File: src/rtl/fetch_buffer.sv
`default_nettype none
// ============================================================================
// Module   : fetch_buffer
// Purpose  : Instruction fetch stage. Owns the fetch PC, issues word addresses
//            to a synchronous instruction memory (data returns one cycle after
//            the request), buffers {pc, instruction} pairs in a small FIFO and
//            presents them downstream over a valid/ready handshake. A redirect
//            flushes buffered and in-flight instructions and restarts fetch.
// Ports    : clk, rst            - clock, synchronous active-high reset
//            i_req, i_addr       - fetch request / word-aligned fetch address
//            instruction         - memory read data (cycle after i_req)
//            inst_out, pc_out    - head-of-FIFO instruction and its PC
//            inst_valid          - FIFO non-empty
//            inst_ready          - downstream accepts head this cycle
//            redirect            - flush and restart fetch at redirect_pc
//            redirect_pc         - new fetch PC (bits [1:0] forced to 0)
// Revision : 1.0 - initial release
// ============================================================================
module fetch_buffer #(
  parameter int unsigned DEPTH    = 4,
  parameter logic [31:0] RESET_PC = 32'h0000_0000
) (
  input  logic        clk,
  input  logic        rst,
  output logic        i_req,
  output logic [31:0] i_addr,
  input  logic [31:0] instruction,
  output logic [31:0] inst_out,
  output logic [31:0] pc_out,
  output logic        inst_valid,
  input  logic        inst_ready,
  input  logic        redirect,
  input  logic [31:0] redirect_pc
);

  localparam int unsigned PW = (DEPTH > 1) ? $clog2(DEPTH) : 1;
  localparam int unsigned CW = PW + 1;
  localparam logic [CW-1:0] OCC_ONE  = {{(CW-1){1'b0}}, 1'b1};
  localparam logic [CW:0]   CREDITS  = (CW+1)'(DEPTH);

  logic [31:0]   fpc_q, fpc_d;
  logic          inflight_q, inflight_d;
  logic [31:0]   ipc_q, ipc_d;
  logic [CW-1:0] occ_q, occ_d;
  logic [PW-1:0] rd_q, rd_d;
  logic [PW-1:0] wr_q, wr_d;

  logic [31:0]   pc_mem   [DEPTH];
  logic [31:0]   inst_mem [DEPTH];

  logic [CW:0]   w_used;
  logic          w_issue;
  logic          w_push;
  logic          w_pop;

  // Credit check uses registered occupancy only: a pop this cycle does not
  // free a slot until the next cycle, which keeps i_req off the ready path.
  assign w_used  = {1'b0, occ_q} + {{CW{1'b0}}, inflight_q};
  assign w_issue = !rst && !redirect && (w_used < CREDITS);

  // A response arriving during a redirect belongs to the old stream.
  assign w_push  = inflight_q && !redirect && !rst;
  assign w_pop   = inst_valid && inst_ready;

  assign i_req      = w_issue;
  assign i_addr     = fpc_q;
  assign inst_valid = (occ_q != '0);
  assign inst_out   = inst_valid ? inst_mem[rd_q] : 32'h0;
  assign pc_out     = inst_valid ? pc_mem[rd_q]   : 32'h0;

  always_comb begin
    fpc_d      = fpc_q;
    inflight_d = inflight_q;
    ipc_d      = ipc_q;
    occ_d      = occ_q;
    rd_d       = rd_q;
    wr_d       = wr_q;
    if (redirect) begin
      fpc_d      = redirect_pc & ~32'h3;
      inflight_d = 1'b0;
      occ_d      = '0;
      rd_d       = '0;
      wr_d       = '0;
    end else begin
      inflight_d = w_issue;
      if (w_issue) begin
        ipc_d = fpc_q;
        fpc_d = fpc_q + 32'd4;
      end
      if (w_push) begin
        wr_d = wr_q + 1'b1;
      end
      if (w_pop) begin
        rd_d = rd_q + 1'b1;
      end
      case ({w_push, w_pop})
        2'b10:   occ_d = occ_q + OCC_ONE;
        2'b01:   occ_d = occ_q - OCC_ONE;
        default: occ_d = occ_q;
      endcase
    end
  end

  always_ff @(posedge clk) begin
    if (rst) begin
      fpc_q      <= RESET_PC;
      inflight_q <= 1'b0;
      ipc_q      <= RESET_PC;
      occ_q      <= '0;
      rd_q       <= '0;
      wr_q       <= '0;
    end else begin
      fpc_q      <= fpc_d;
      inflight_q <= inflight_d;
      ipc_q      <= ipc_d;
      occ_q      <= occ_d;
      rd_q       <= rd_d;
      wr_q       <= wr_d;
    end
  end

  // Storage needs no reset: contents are only visible while occ_q != 0.
  always_ff @(posedge clk) begin
    if (w_push) begin
      pc_mem[wr_q]   <= ipc_q;
      inst_mem[wr_q] <= instruction;
    end
  end

endmodule
`default_nettype wire

File: config.mk
export PLATFORM = ihp-sg13g2
export DESIGN_NAME = fetch_buffer
export DESIGN_NICKNAME = d
export VERILOG_FILES = /design/src/rtl/fetch_buffer.sv
export SDC_FILE = /design/constraint.sdc
export NUM_CORES = 1
export LEC_CHECK = 0
export BUFFER_PORTS_ARGS = -buffer_cell sg13g2_buf_4
export CORE_UTILIZATION = 58
export CTS_CLUSTER_SIZE = 6
export DETAILED_ROUTE_END_ITERATION = 16
export PLACE_DENSITY = 0.86
export REMOVE_ABC_BUFFERS = 1
export SLEW_MARGIN = 30
export SYNTH_ARGS = -nofsm -noshare
export SYNTH_HDL_FRONTEND = slang
export SYNTH_SLANG_ARGS = --single-unit
export TNS_END_PERCENT = 20
File: constraint.sdc
create_clock -name clk -period 1.7 [get_ports clk]
set_input_delay 0.34 -clock clk [delete_from_list [all_inputs] [get_ports clk]]
set_output_delay 0.34 -clock clk [all_outputs]
set_load 0.01 [all_outputs]
==> results of run 1 <==
## report_power, final
group	internal, mW	switching, mW
Sequential	10.6	0.183
Combinational	0.579	0.420
Clock	5.13	2.35
Total	16.3	2.95
## cell usage in the layout (no fill, tap or decap), types with 10 or more instances in the layout
master	instances
buf_4	169
buf_8	13
xor2_1	11
o21ai_1	19
nand4_1	16
mux4_1	62
nand2_1	91
inv_1	10
and2_1	67
dfrbpq_1	315
nand3_1	14
a21oi_1	55
xnor2_1	16
tiehi	318
buf_2	28
buf_1	90
buf_16	56
mux2_1	252
nor2_1	12
## cell usage after synthesis
cell type / n / share of area, %
a22oi_1: 6 / 0.24
nor4_1: 4 / 0.16
and2_1: 67 / 2.2
nand3_1: 14 / 0.47
o21ai_1: 19 / 0.64
inv_4: 1 / 0.040
nor2b_1: 4 / 0.13
tielo: 1 / 0.027
dfrbpq_1: 318 / 58
mux2_1: 252 / 17
or2_1: 3 / 0.10
tiehi: 1 / 0.027
nor4_2: 8 / 0.64
a21oi_1: 55 / 1.8
a221oi_1: 2 / 0.11
buf_4: 8 / 0.43
nor2_1: 12 / 0.32
a21o_1: 1 / 0.047
xor2_1: 11 / 0.59
buf_8: 8 / 0.70
and3_1: 3 / 0.14
xnor2_1: 16 / 0.86
nand2_1: 91 / 2.4
buf_2: 34 / 1.1
inv_1: 11 / 0.22
or2_2: 3 / 0.12
nand3b_1: 1 / 0.047
and4_1: 6 / 0.32
and3_2: 1 / 0.047
nor2_2: 1 / 0.040
or3_1: 4 / 0.19
mux4_1: 62 / 8.7
nor3_1: 8 / 0.27
nand4_1: 16 / 0.64
nand2b_1: 3 / 0.10
buf_1: 44 / 1.2
buf_16: 1 / 0.17
## metrics by stage
stage | setup WS (ns) | cell area [um2] | hold WS (ns)
after floorplan | -2.26 | 28400 | 0.299
after global placement | 0.172 | 31700 | 0.308
after detailed placement | 0.124 | 31700 | 0.310
after CTS | -0.0512 | 34500 | 0.156
after global routing | -0.0370 | 34600 | 0.150
final | 0.0509 | 34600 | 0.177
## worst reg2reg max path, stage by stage, from the launching register on
cell and delay [ns]:
dfrbpq_1 0.29, and4_1 0.23, nand4_1 0.25, buf_2 0.20
nor4_2 0.16, xnor2_1 0.14, a21oi_1 0.08
## registers in the layout, summed over array words and instances, names as in the netlist, named ones only
name        cells
i_addr         30
inflight_q      1
inst_mem      128
pc_mem        120
rd_q            2
occ_q           3
wr_q            2
ipc_q          30
## layout make-up
cell class | count | area [um2] | area share (%)
Tie cell | 322 | 2340 | 6.76
Sequential cell | 318 | 15600 | 45.1
Clock buffer | 65 | 2750 | 7.96
Timing Repair Buffer | 291 | 3450 | 9.99
Multi-Input combinational cell | 673 | 10400 | 30.0
Inverter | 12 | 72.6 | 0.210
## final timing paths
kind / startpoint / endpoint / depth (start not counted)
setup reg to reg: i_addr[2] / i_addr[25] / 6
setup / recovery: flip-flop / pc_out[29] / 5
hold / removal: rst / ipc_q[11] / 2
hold reg to reg: pc_mem[1][7] / pc_mem[1][7] / 1
## cells by family after synthesis
| group | Yosys count | share of synthesized area, % |
|---|---|---|
| and+or+nand+nor | 249 | 8.44 |
| DFF | 318 | 57.6 |
| muxes | 314 | 25.7 |
| buffers and inverters | 107 | 3.88 |
| xor gates and xnor gates | 27 | 1.45 |
| other | 2 | 0.0537 |
| AOI/OAI and AO/OA | 83 | 2.88 |
## repair_timing
| item | 4_1_cts | 5_1_grt |
|---|---|---|
| setup buffers | 0 | 7 |
| resized for setup | 9 | 13 |
| hold endpoints to repair | 0 | 0 |
| pin swaps | 1 | 3 |
| endpoints found under the setup margin | 53 | 51 |
## metal layers
| metal | wire [um] | vias to the layer above |
|---|---|---|
| Metal5 | 0 | - |
| Metal4 | 1160 | 0 |
| Metal3 | 22000 | 175 |
| Metal2 | 26700 | 4413 |
| Metal1 | - | 5101 |
==> run metrics, run 1 <==
die footprint 62900 um2; Avg Synthesized Cell Area 24.6 um2; Bufs and invs on worst path 3; clk buf depth 3; Buffers on Ports 159; leak pwr 982 nW; final setup fails 0; Routed wire per std cell 29.6 um; TNS Setup 0 ns; number of nets with antenna violations after routing 0; All-Layer GR Usage 10.4%; Initial Util 59.2%; GR Overflow Total 0; Slew @ Worst Pin 0.352 ns; CP Cell Sequence buf_4 -> buf_4 -> mux4_1 -> and2_1 -> buf_4; CP required 1.36 ns; FP Rows 56; DP Cell Count 1609; P per Cell Area 558 nW/um2; Chip Width 251 um; Metal2 track demand over resource 25.9%; routing usage on Metal4 0.179%; Tcrit/Tclk final 97.0%; Top Ports 166; Post-Syn Instances 1100; Metal3 GRT Util 16.4%; TritonCTS clock tree done; RSZ-0062 raised after global routing true; Yosys cell types 37; fill count 1701; max-fanout violation count 0; ratio of cells with drive above 1 in the final layout 16.9%; clock latency at the later pin of the worst-skew pair 0.33 ns; Critical-path top delay cell mux4_1; startpoint type of the worst setup path flip-flop; gpl congestion 0.556; Hold Buf Count CTS 0; Peak supply drop 8.52 mV; CP arrival 1.31 ns; Pre-antenna DRT Iters 4; Fin Clk Skew 0.00661 ns; DP HPWL 37100 um; Tmin final 1.65 ns; Post-Syn Area 27000 um2; antenna cell count 0; vias in the first global route 10600; reg-to-reg slack, setup 0.22 ns; Hold WC Path Type in -> reg; CTS H-Tree Depth 3; first-pass GRT wire length 76600 um; worst relative slew slack 86.0%; Most common cell on crit path buf_4; initial detailed-routing violation count 420; vias 9689; delay-heaviest family, CP buffers and inverters; Finished Layout Cells 1681; Setup crit end kind output pin; CP Class reg -> out; die height 251 um; maximum clock rate 606 MHz; clock slew seen by the registers of the worst setup and hold paths 0.02 ns; CTS root buf buf_8; total power 19.3 mW; Detailed Route WL 49800 um; core area 45600 um2; Num CTS Buffers 62; status finished, final reports clean; Tapcells 0; Crit Path Max Fanout 8; sequential area share after synthesis 57.6%; Final nets 1748; synthesis-stage register bit count 318; endpoints failing hold 0; max-cap violations 0; CP max stage delay 0.28 ns; DRC 0; largest net degree at the start of global routing 9; Top Usage Layer GRT Metal2; antenna violations before repair 0; Max Transition Viols Final 0; fin util 75.8%; DR vias/cell 5.76; CTS Sinks 318; synthesis-to-finish area growth 28.0%; warnings from Yosys 1
(Power assumes the default switching activity.)
==> run 2: changes to the inputs <==
--- a/config.mk
+++ b/config.mk
@@ -6,10 +6,10 @@
 export NUM_CORES = 1
 export LEC_CHECK = 0
 export BUFFER_PORTS_ARGS = -buffer_cell sg13g2_buf_4
-export CORE_UTILIZATION = 58
+export CORE_UTILIZATION = 63
 export CTS_CLUSTER_SIZE = 6
 export DETAILED_ROUTE_END_ITERATION = 16
-export PLACE_DENSITY = 0.86
+export PLACE_DENSITY = 0.92
 export REMOVE_ABC_BUFFERS = 1
 export SLEW_MARGIN = 30
 export SYNTH_ARGS = -nofsm -noshare
==> constraint.sdc (replaced) <==
create_clock -name clk -period 1.9 [get_ports clk]
set_input_delay 0.38 -clock clk [delete_from_list [all_inputs] [get_ports clk]]
set_output_delay 0.38 -clock clk [all_outputs]
set_load 0.01 [all_outputs]
==> run 2 against run 1 <==
Critical path depth unchanged. Design area down 0.53%. Via count up 4.3%. Core utilization up 5.8 points.
==> run metrics, run 2 (synthesis results as in run 1) <==
die footprint 58600 um2; Hold WC Path Type in -> reg; Reg with most FFs inst_mem; antenna cell count 0; GR Overflow Total 0; Comb pwr share 5.2%; DRC 0; startpoint type of the worst setup path flip-flop; Crit Path Max Fanout 8; Buffers on Ports 159; CTS root buf buf_8; P per Cell Area 503 nW/um2; Final nets 1735; endpoints failing hold 0; Critical-path top delay cell nand3_1; Routed wire per std cell 31.8 um; max FFs per register 128; DP Cell Count 1603; Finished Layout Cells 1668; Internal 14.6 mW; max-cap violations 0; Bufs and invs on worst path 3; CP arrival 1.41 ns; design area 34400 um2; Top Ports 166; fin util 81.7%; clock slew seen by the registers of the worst setup and hold paths 0.02 ns; CTS H-Tree Depth 3; ratio of cells with drive above 1 in the final layout 15.8%; Chip Width 242 um; CP max stage delay 0.30 ns; clk buf depth 3; Clock Power Share 38.8%; clock latency at the later pin of the worst-skew pair 0.33 ns; CP Cell Sequence nand3_1 -> nand3_1 -> inv_4 -> buf_1 -> buf_4; Fin Clk Skew 0.0107 ns; NetSw 2.69 mW; CP Class reg -> out; DP HPWL 37400 um; Tcrit/Tclk final 94.4%; commonest non-fill, non-tap cell in the layout tiehi; worst relative slew slack 83.1%; delay-heaviest family, CP simple AND/OR/NAND/NOR gates; Most common cell on crit path nand3_1; Detailed Route WL 53100 um; All-Layer GR Usage 12.0%; core area 42100 um2; leak pwr 787 nW; Flop pwr share 56.0%; vias 10100; max-fanout violation count 0; final setup fails 0; status finished, final reports clean; Initial Util 64.2%; Largest regs inst_mem (128), pc_mem (120); first-pass GRT wire length 82600 um; synthesis-to-finish area growth 27.3%; Slew @ Worst Pin 0.424 ns; Post-DP Area 31600 um2; largest net degree at the start of global routing 9; Peak supply drop 5.17 mV; Hold Buf Count CTS 0; DR vias/cell 6.06; most frequent cells in the layout 318 x tiehi, 317 x dfrbpq_1, 252 x mux2_1; Tmin final 1.79 ns; CP required 1.52 ns; TNS Setup 0 ns; number of nets with antenna violations after routing 0; TritonCTS clock tree done; vias in the first global route 11000; switch share 15.6%; maximum clock rate 557 MHz; Setup crit end kind output pin; Num CTS Buffers 62; initial detailed-routing violation count 650; CTS Sinks 318; FP Rows 54; gpl congestion 0.568; Max Transition Viols Final 0; RSZ-0062 raised after global routing false; antenna violations before repair 0; Pre-antenna DRT Iters 5; die height 242 um; Tapcells 0
-- run 2: cell types whose count changed in the layout (fill, tap and decap cells not counted), sizes merged --
cell  change
buf      -13
-- run 2: power by group through the flow --
| stage | clock network (mW) | logic (mW) | registers, mW |
|---|---|---|---|
| floorplan | 0 | 0.560 | 9.68 |
| global placement | 0 | 0.826 | 9.72 |
| detailed placement | 0 | 0.855 | 9.74 |
| CTS | 6.71 | 0.880 | 9.68 |
| global route | 6.97 | 0.977 | 9.71 |
| finish | 6.71 | 0.903 | 9.68 |
-- run 2: path summary, 6_finish.rpt --
| kind | depth (start not counted) | start | to | slack, ns |
|---|---|---|---|---|
| setup / recovery | 5 | occ_q[1] | i_req | 0.11 |
| hold reg to reg | 1 | pc_mem[1][21] | pc_mem[1][21] | 0.31 |
| hold / removal | 3 | redirect_pc[5] | i_addr[5] | 0.23 |
| setup reg to reg | 7 | occ_q[1] | ipc_q[9] | 0.17 |
-- run 2: per-stage QoR --
| step | power, mW | hold slack (ns) | setup slack, ns |
|---|---|---|---|
| floorplan | 10.2 | 0.299 | -2.10 |
| global placement | 10.5 | 0.308 | 0.302 |
| detailed placement | 10.6 | 0.309 | 0.221 |
| CTS | 17.3 | 0.205 | 0.0144 |
| global route | 17.7 | 0.202 | 0.00592 |
| finish | 17.3 | 0.227 | 0.106 |
-- run 2: what timing repair did --
action,CTS,global route
setup buffers,0,0
pin swaps,0,0
gates resized for setup,4,5
endpoints found under the setup margin,19,21
-- run 2: final cells by class --
cell class	count	area (um2)
Clock buffer	65	2750
Inverter	12	70.8
Fill cell	1355	7730
Timing Repair Buffer	278	3270
Tie cell	322	2340
Multi-Input combinational cell	673	10400
Sequential cell	318	15600
-- run 2: routing by layer --
layer	vias up	routed length, um	GRT usage, %
Metal5	-	32	0
Metal2	4736	28700	31.1
Metal3	278	22700	18.2
Metal1	5087	-	-
Metal4	2	1640	0.119
-- run 2: worst reg2reg max path: stages (launching register included) --
cell and delay, ns:
dfrbpq_1 0.28, nand3_1 0.30, nand3_1 0.18, buf_1 0.20, buf_1 0.23, buf_1 0.20, nand2_1 0.09, a21oi_1 0.11
==> run 3: changes to the inputs <==
--- a/config.mk
+++ b/config.mk
@@ -5,11 +5,13 @@
 export SDC_FILE = /design/constraint.sdc
 export NUM_CORES = 1
 export LEC_CHECK = 0
-export BUFFER_PORTS_ARGS = -buffer_cell sg13g2_buf_4
-export CORE_UTILIZATION = 63
+export CELL_PAD_IN_SITES_DETAIL_PLACEMENT = 1
+export CELL_PAD_IN_SITES_GLOBAL_PLACEMENT = 1
+export CORE_UTILIZATION = 57
 export CTS_CLUSTER_SIZE = 6
 export DETAILED_ROUTE_END_ITERATION = 16
-export PLACE_DENSITY = 0.92
+export DONT_BUFFER_PORTS = 1
+export PLACE_DENSITY = 0.91
 export REMOVE_ABC_BUFFERS = 1
 export SLEW_MARGIN = 30
 export SYNTH_ARGS = -nofsm -noshare
==> run 3 against run 2 <==
Via count down 8.6%. Core utilization down 13 points. Power down 1.1%. Critical path depth down 1. Routed wire length down 0.65%. Flip-flop and latch count unchanged. Clock power about the same. Count of clock-buffer cells in the layout unchanged. Worst setup slack better by 0.022 ns.
==> run metrics, run 3 (synthesis results as in run 1) <==
Top Layer Used Metal5; commonest non-fill, non-tap cell in the layout tiehi; Metal4 Wirelength 478 um; Tapcells 0; startpoint type of the worst setup path flip-flop; Finished Layout Cells 1490; initial detailed-routing violation count 443; WHS Path Cells 1; CTS H-Tree Depth 3; RSZ-0062 raised after global routing false; Bufs and invs on worst path 2; reg-to-reg slack, setup 0.32 ns; Hold WC Path Type in -> reg; DRC 0; Buffers on Ports 0; Tmin final 1.77 ns; Post-DP Area 29200 um2; delay-heaviest family, CP buffers and inverters; CP max stage delay 0.31 ns; Slew @ Worst Pin 0.392 ns; synthesis-to-finish area growth 18.3%; CP required 1.52 ns; r2r startpoint inflight_q; antenna violations before repair 0; antenna cell count 0; Pre-antenna DRT Iters 4; Tcrit/Tclk final 93.3%; worst relative slew slack 84.4%; most frequent cells in the layout 318 x tiehi, 317 x dfrbpq_1, 252 x mux2_1; endpoints failing hold 0; Peak supply drop 14.2 mV; worst r2r path cells 7; worst reg2reg endpoint ipc_q[13]; CP Class reg -> out; CTS root buf buf_8; max-cap violations 0; Num CTS Buffers 62; All-Layer GR Usage 10.8%; core area 46800 um2; Detailed Route WL 52700 um; DP Cell Count 1425; leak pwr 1010 nW; clock latency at the later pin of the worst-skew pair 0.34 ns; setup slack at placement 0.280 ns; Fin Clk Skew 0.0123 ns; Metal3 WL 22400 um; vias in the first global route 10300; Max Transition Viols Final 0; Post-CTS Setup Inserts 0; DP HPWL 38200 um; die footprint 63900 um2; TritonCTS clock tree done; CTS Sinks 318; vias 9234; Chip Width 253 um; Initial Util 57.7%; first-pass GRT wire length 80400 um; final worst slack 0.128 ns; die height 253 um; clock slew seen by the registers of the worst setup and hold paths 0.02 ns; total power 17.1 mW; GR Overflow Total 0; final setup fails 0; Crit Path Max Fanout 8; CP arrival 1.39 ns; FF+latch area 15600 um2; Routed wire per std cell 35.4 um; Final nets 1557; largest net degree at the start of global routing 51; Critical-path top delay cell mux4_1; design area 32000 um2; WL Metal2 29800 um; hold_ws 0.105 ns; gpl congestion 0.555; Multi-input gate area 10400 um2; Reg with most FFs inst_mem; CP Cell Sequence buf_8 -> buf_1 -> mux4_1 -> and2_1; clk buf depth 3; ratio of cells with drive above 1 in the final layout 7.52%; Setup crit end kind output pin; number of nets with antenna violations after routing 0; P per Cell Area 535 nW/um2; max-fanout violation count 0; Hold Buf Count CTS 0; Largest regs inst_mem (128), pc_mem (120); min-delay src rst; status finished, final reports clean; hold endpoint ipc_q[11]; Top Ports 166; FP Rows 57; post_cts resized 1; fill count 2480; max FFs per register 128; maximum clock rate 564 MHz; DR vias/cell 6.20
[run 3: changes by cell type in the layout (fill, tap and decap cells not counted)]
cell,change
buf_1,-26
buf_2,+5
buf_4,-157
[run 3: metal layers]
layer / GRT usage (%) / vias to the layer above
Metal4: 0 / 8
Metal5: 0 / -
Metal3: 16.3 / 112
Metal2: 28.0 / 4388
Metal1: - / 4726
[run 3: worst max path at each step]
| stage | start | end | slack [ns] | depth (start not counted) |
|---|---|---|---|---|
| CTS | occ_q[0] | inst_out[31] | 0.004 | 5 |
| global route | flip-flop | inst_out[9] | 0.009 | 4 |
| finish | flip-flop | inst_out[9] | 0.13 | 4 |
| global placement | rst | pc_mem[0][15] | 0.31 | 6 |
| floorplan | redirect | inst_mem[0][0] | -2.10 | 4 |
| detailed placement | rst | inst_mem[2][7] | 0.28 | 6 |
[run 3: power by group]
group	internal, mW	switching (mW)
Combinational	0.378	0.312
Sequential	9.51	0.186
Clock	4.59	2.14
[run 3: final cells by class]
type / count / area share [%]
Tie cell: 322 / 7.31
Multi-Input combinational cell: 673 / 32.5
Timing Repair Buffer: 100 / 2.67
Clock buffer: 65 / 8.61
Sequential cell: 318 / 48.7
Inverter: 12 / 0.221
[run 3: worst register-to-register path: stages (launching register included)]
cell      delay, ns
dfrbpq_1       0.26
nand3_1        0.26
nand3_1        0.15
buf_1          0.21
buf_1          0.17
buf_1          0.17
nand2_1        0.11
a21oi_1        0.12
[run 3: metrics by stage]
stage / setup TNS [ns] / utilization [%]
finish: 0 / 68.3
global route: 0 / 68.3
CTS: 0 / 68.2
detailed placement: 0 / 62.4
global placement: 0 / 62.4
floorplan: -399.25 / -
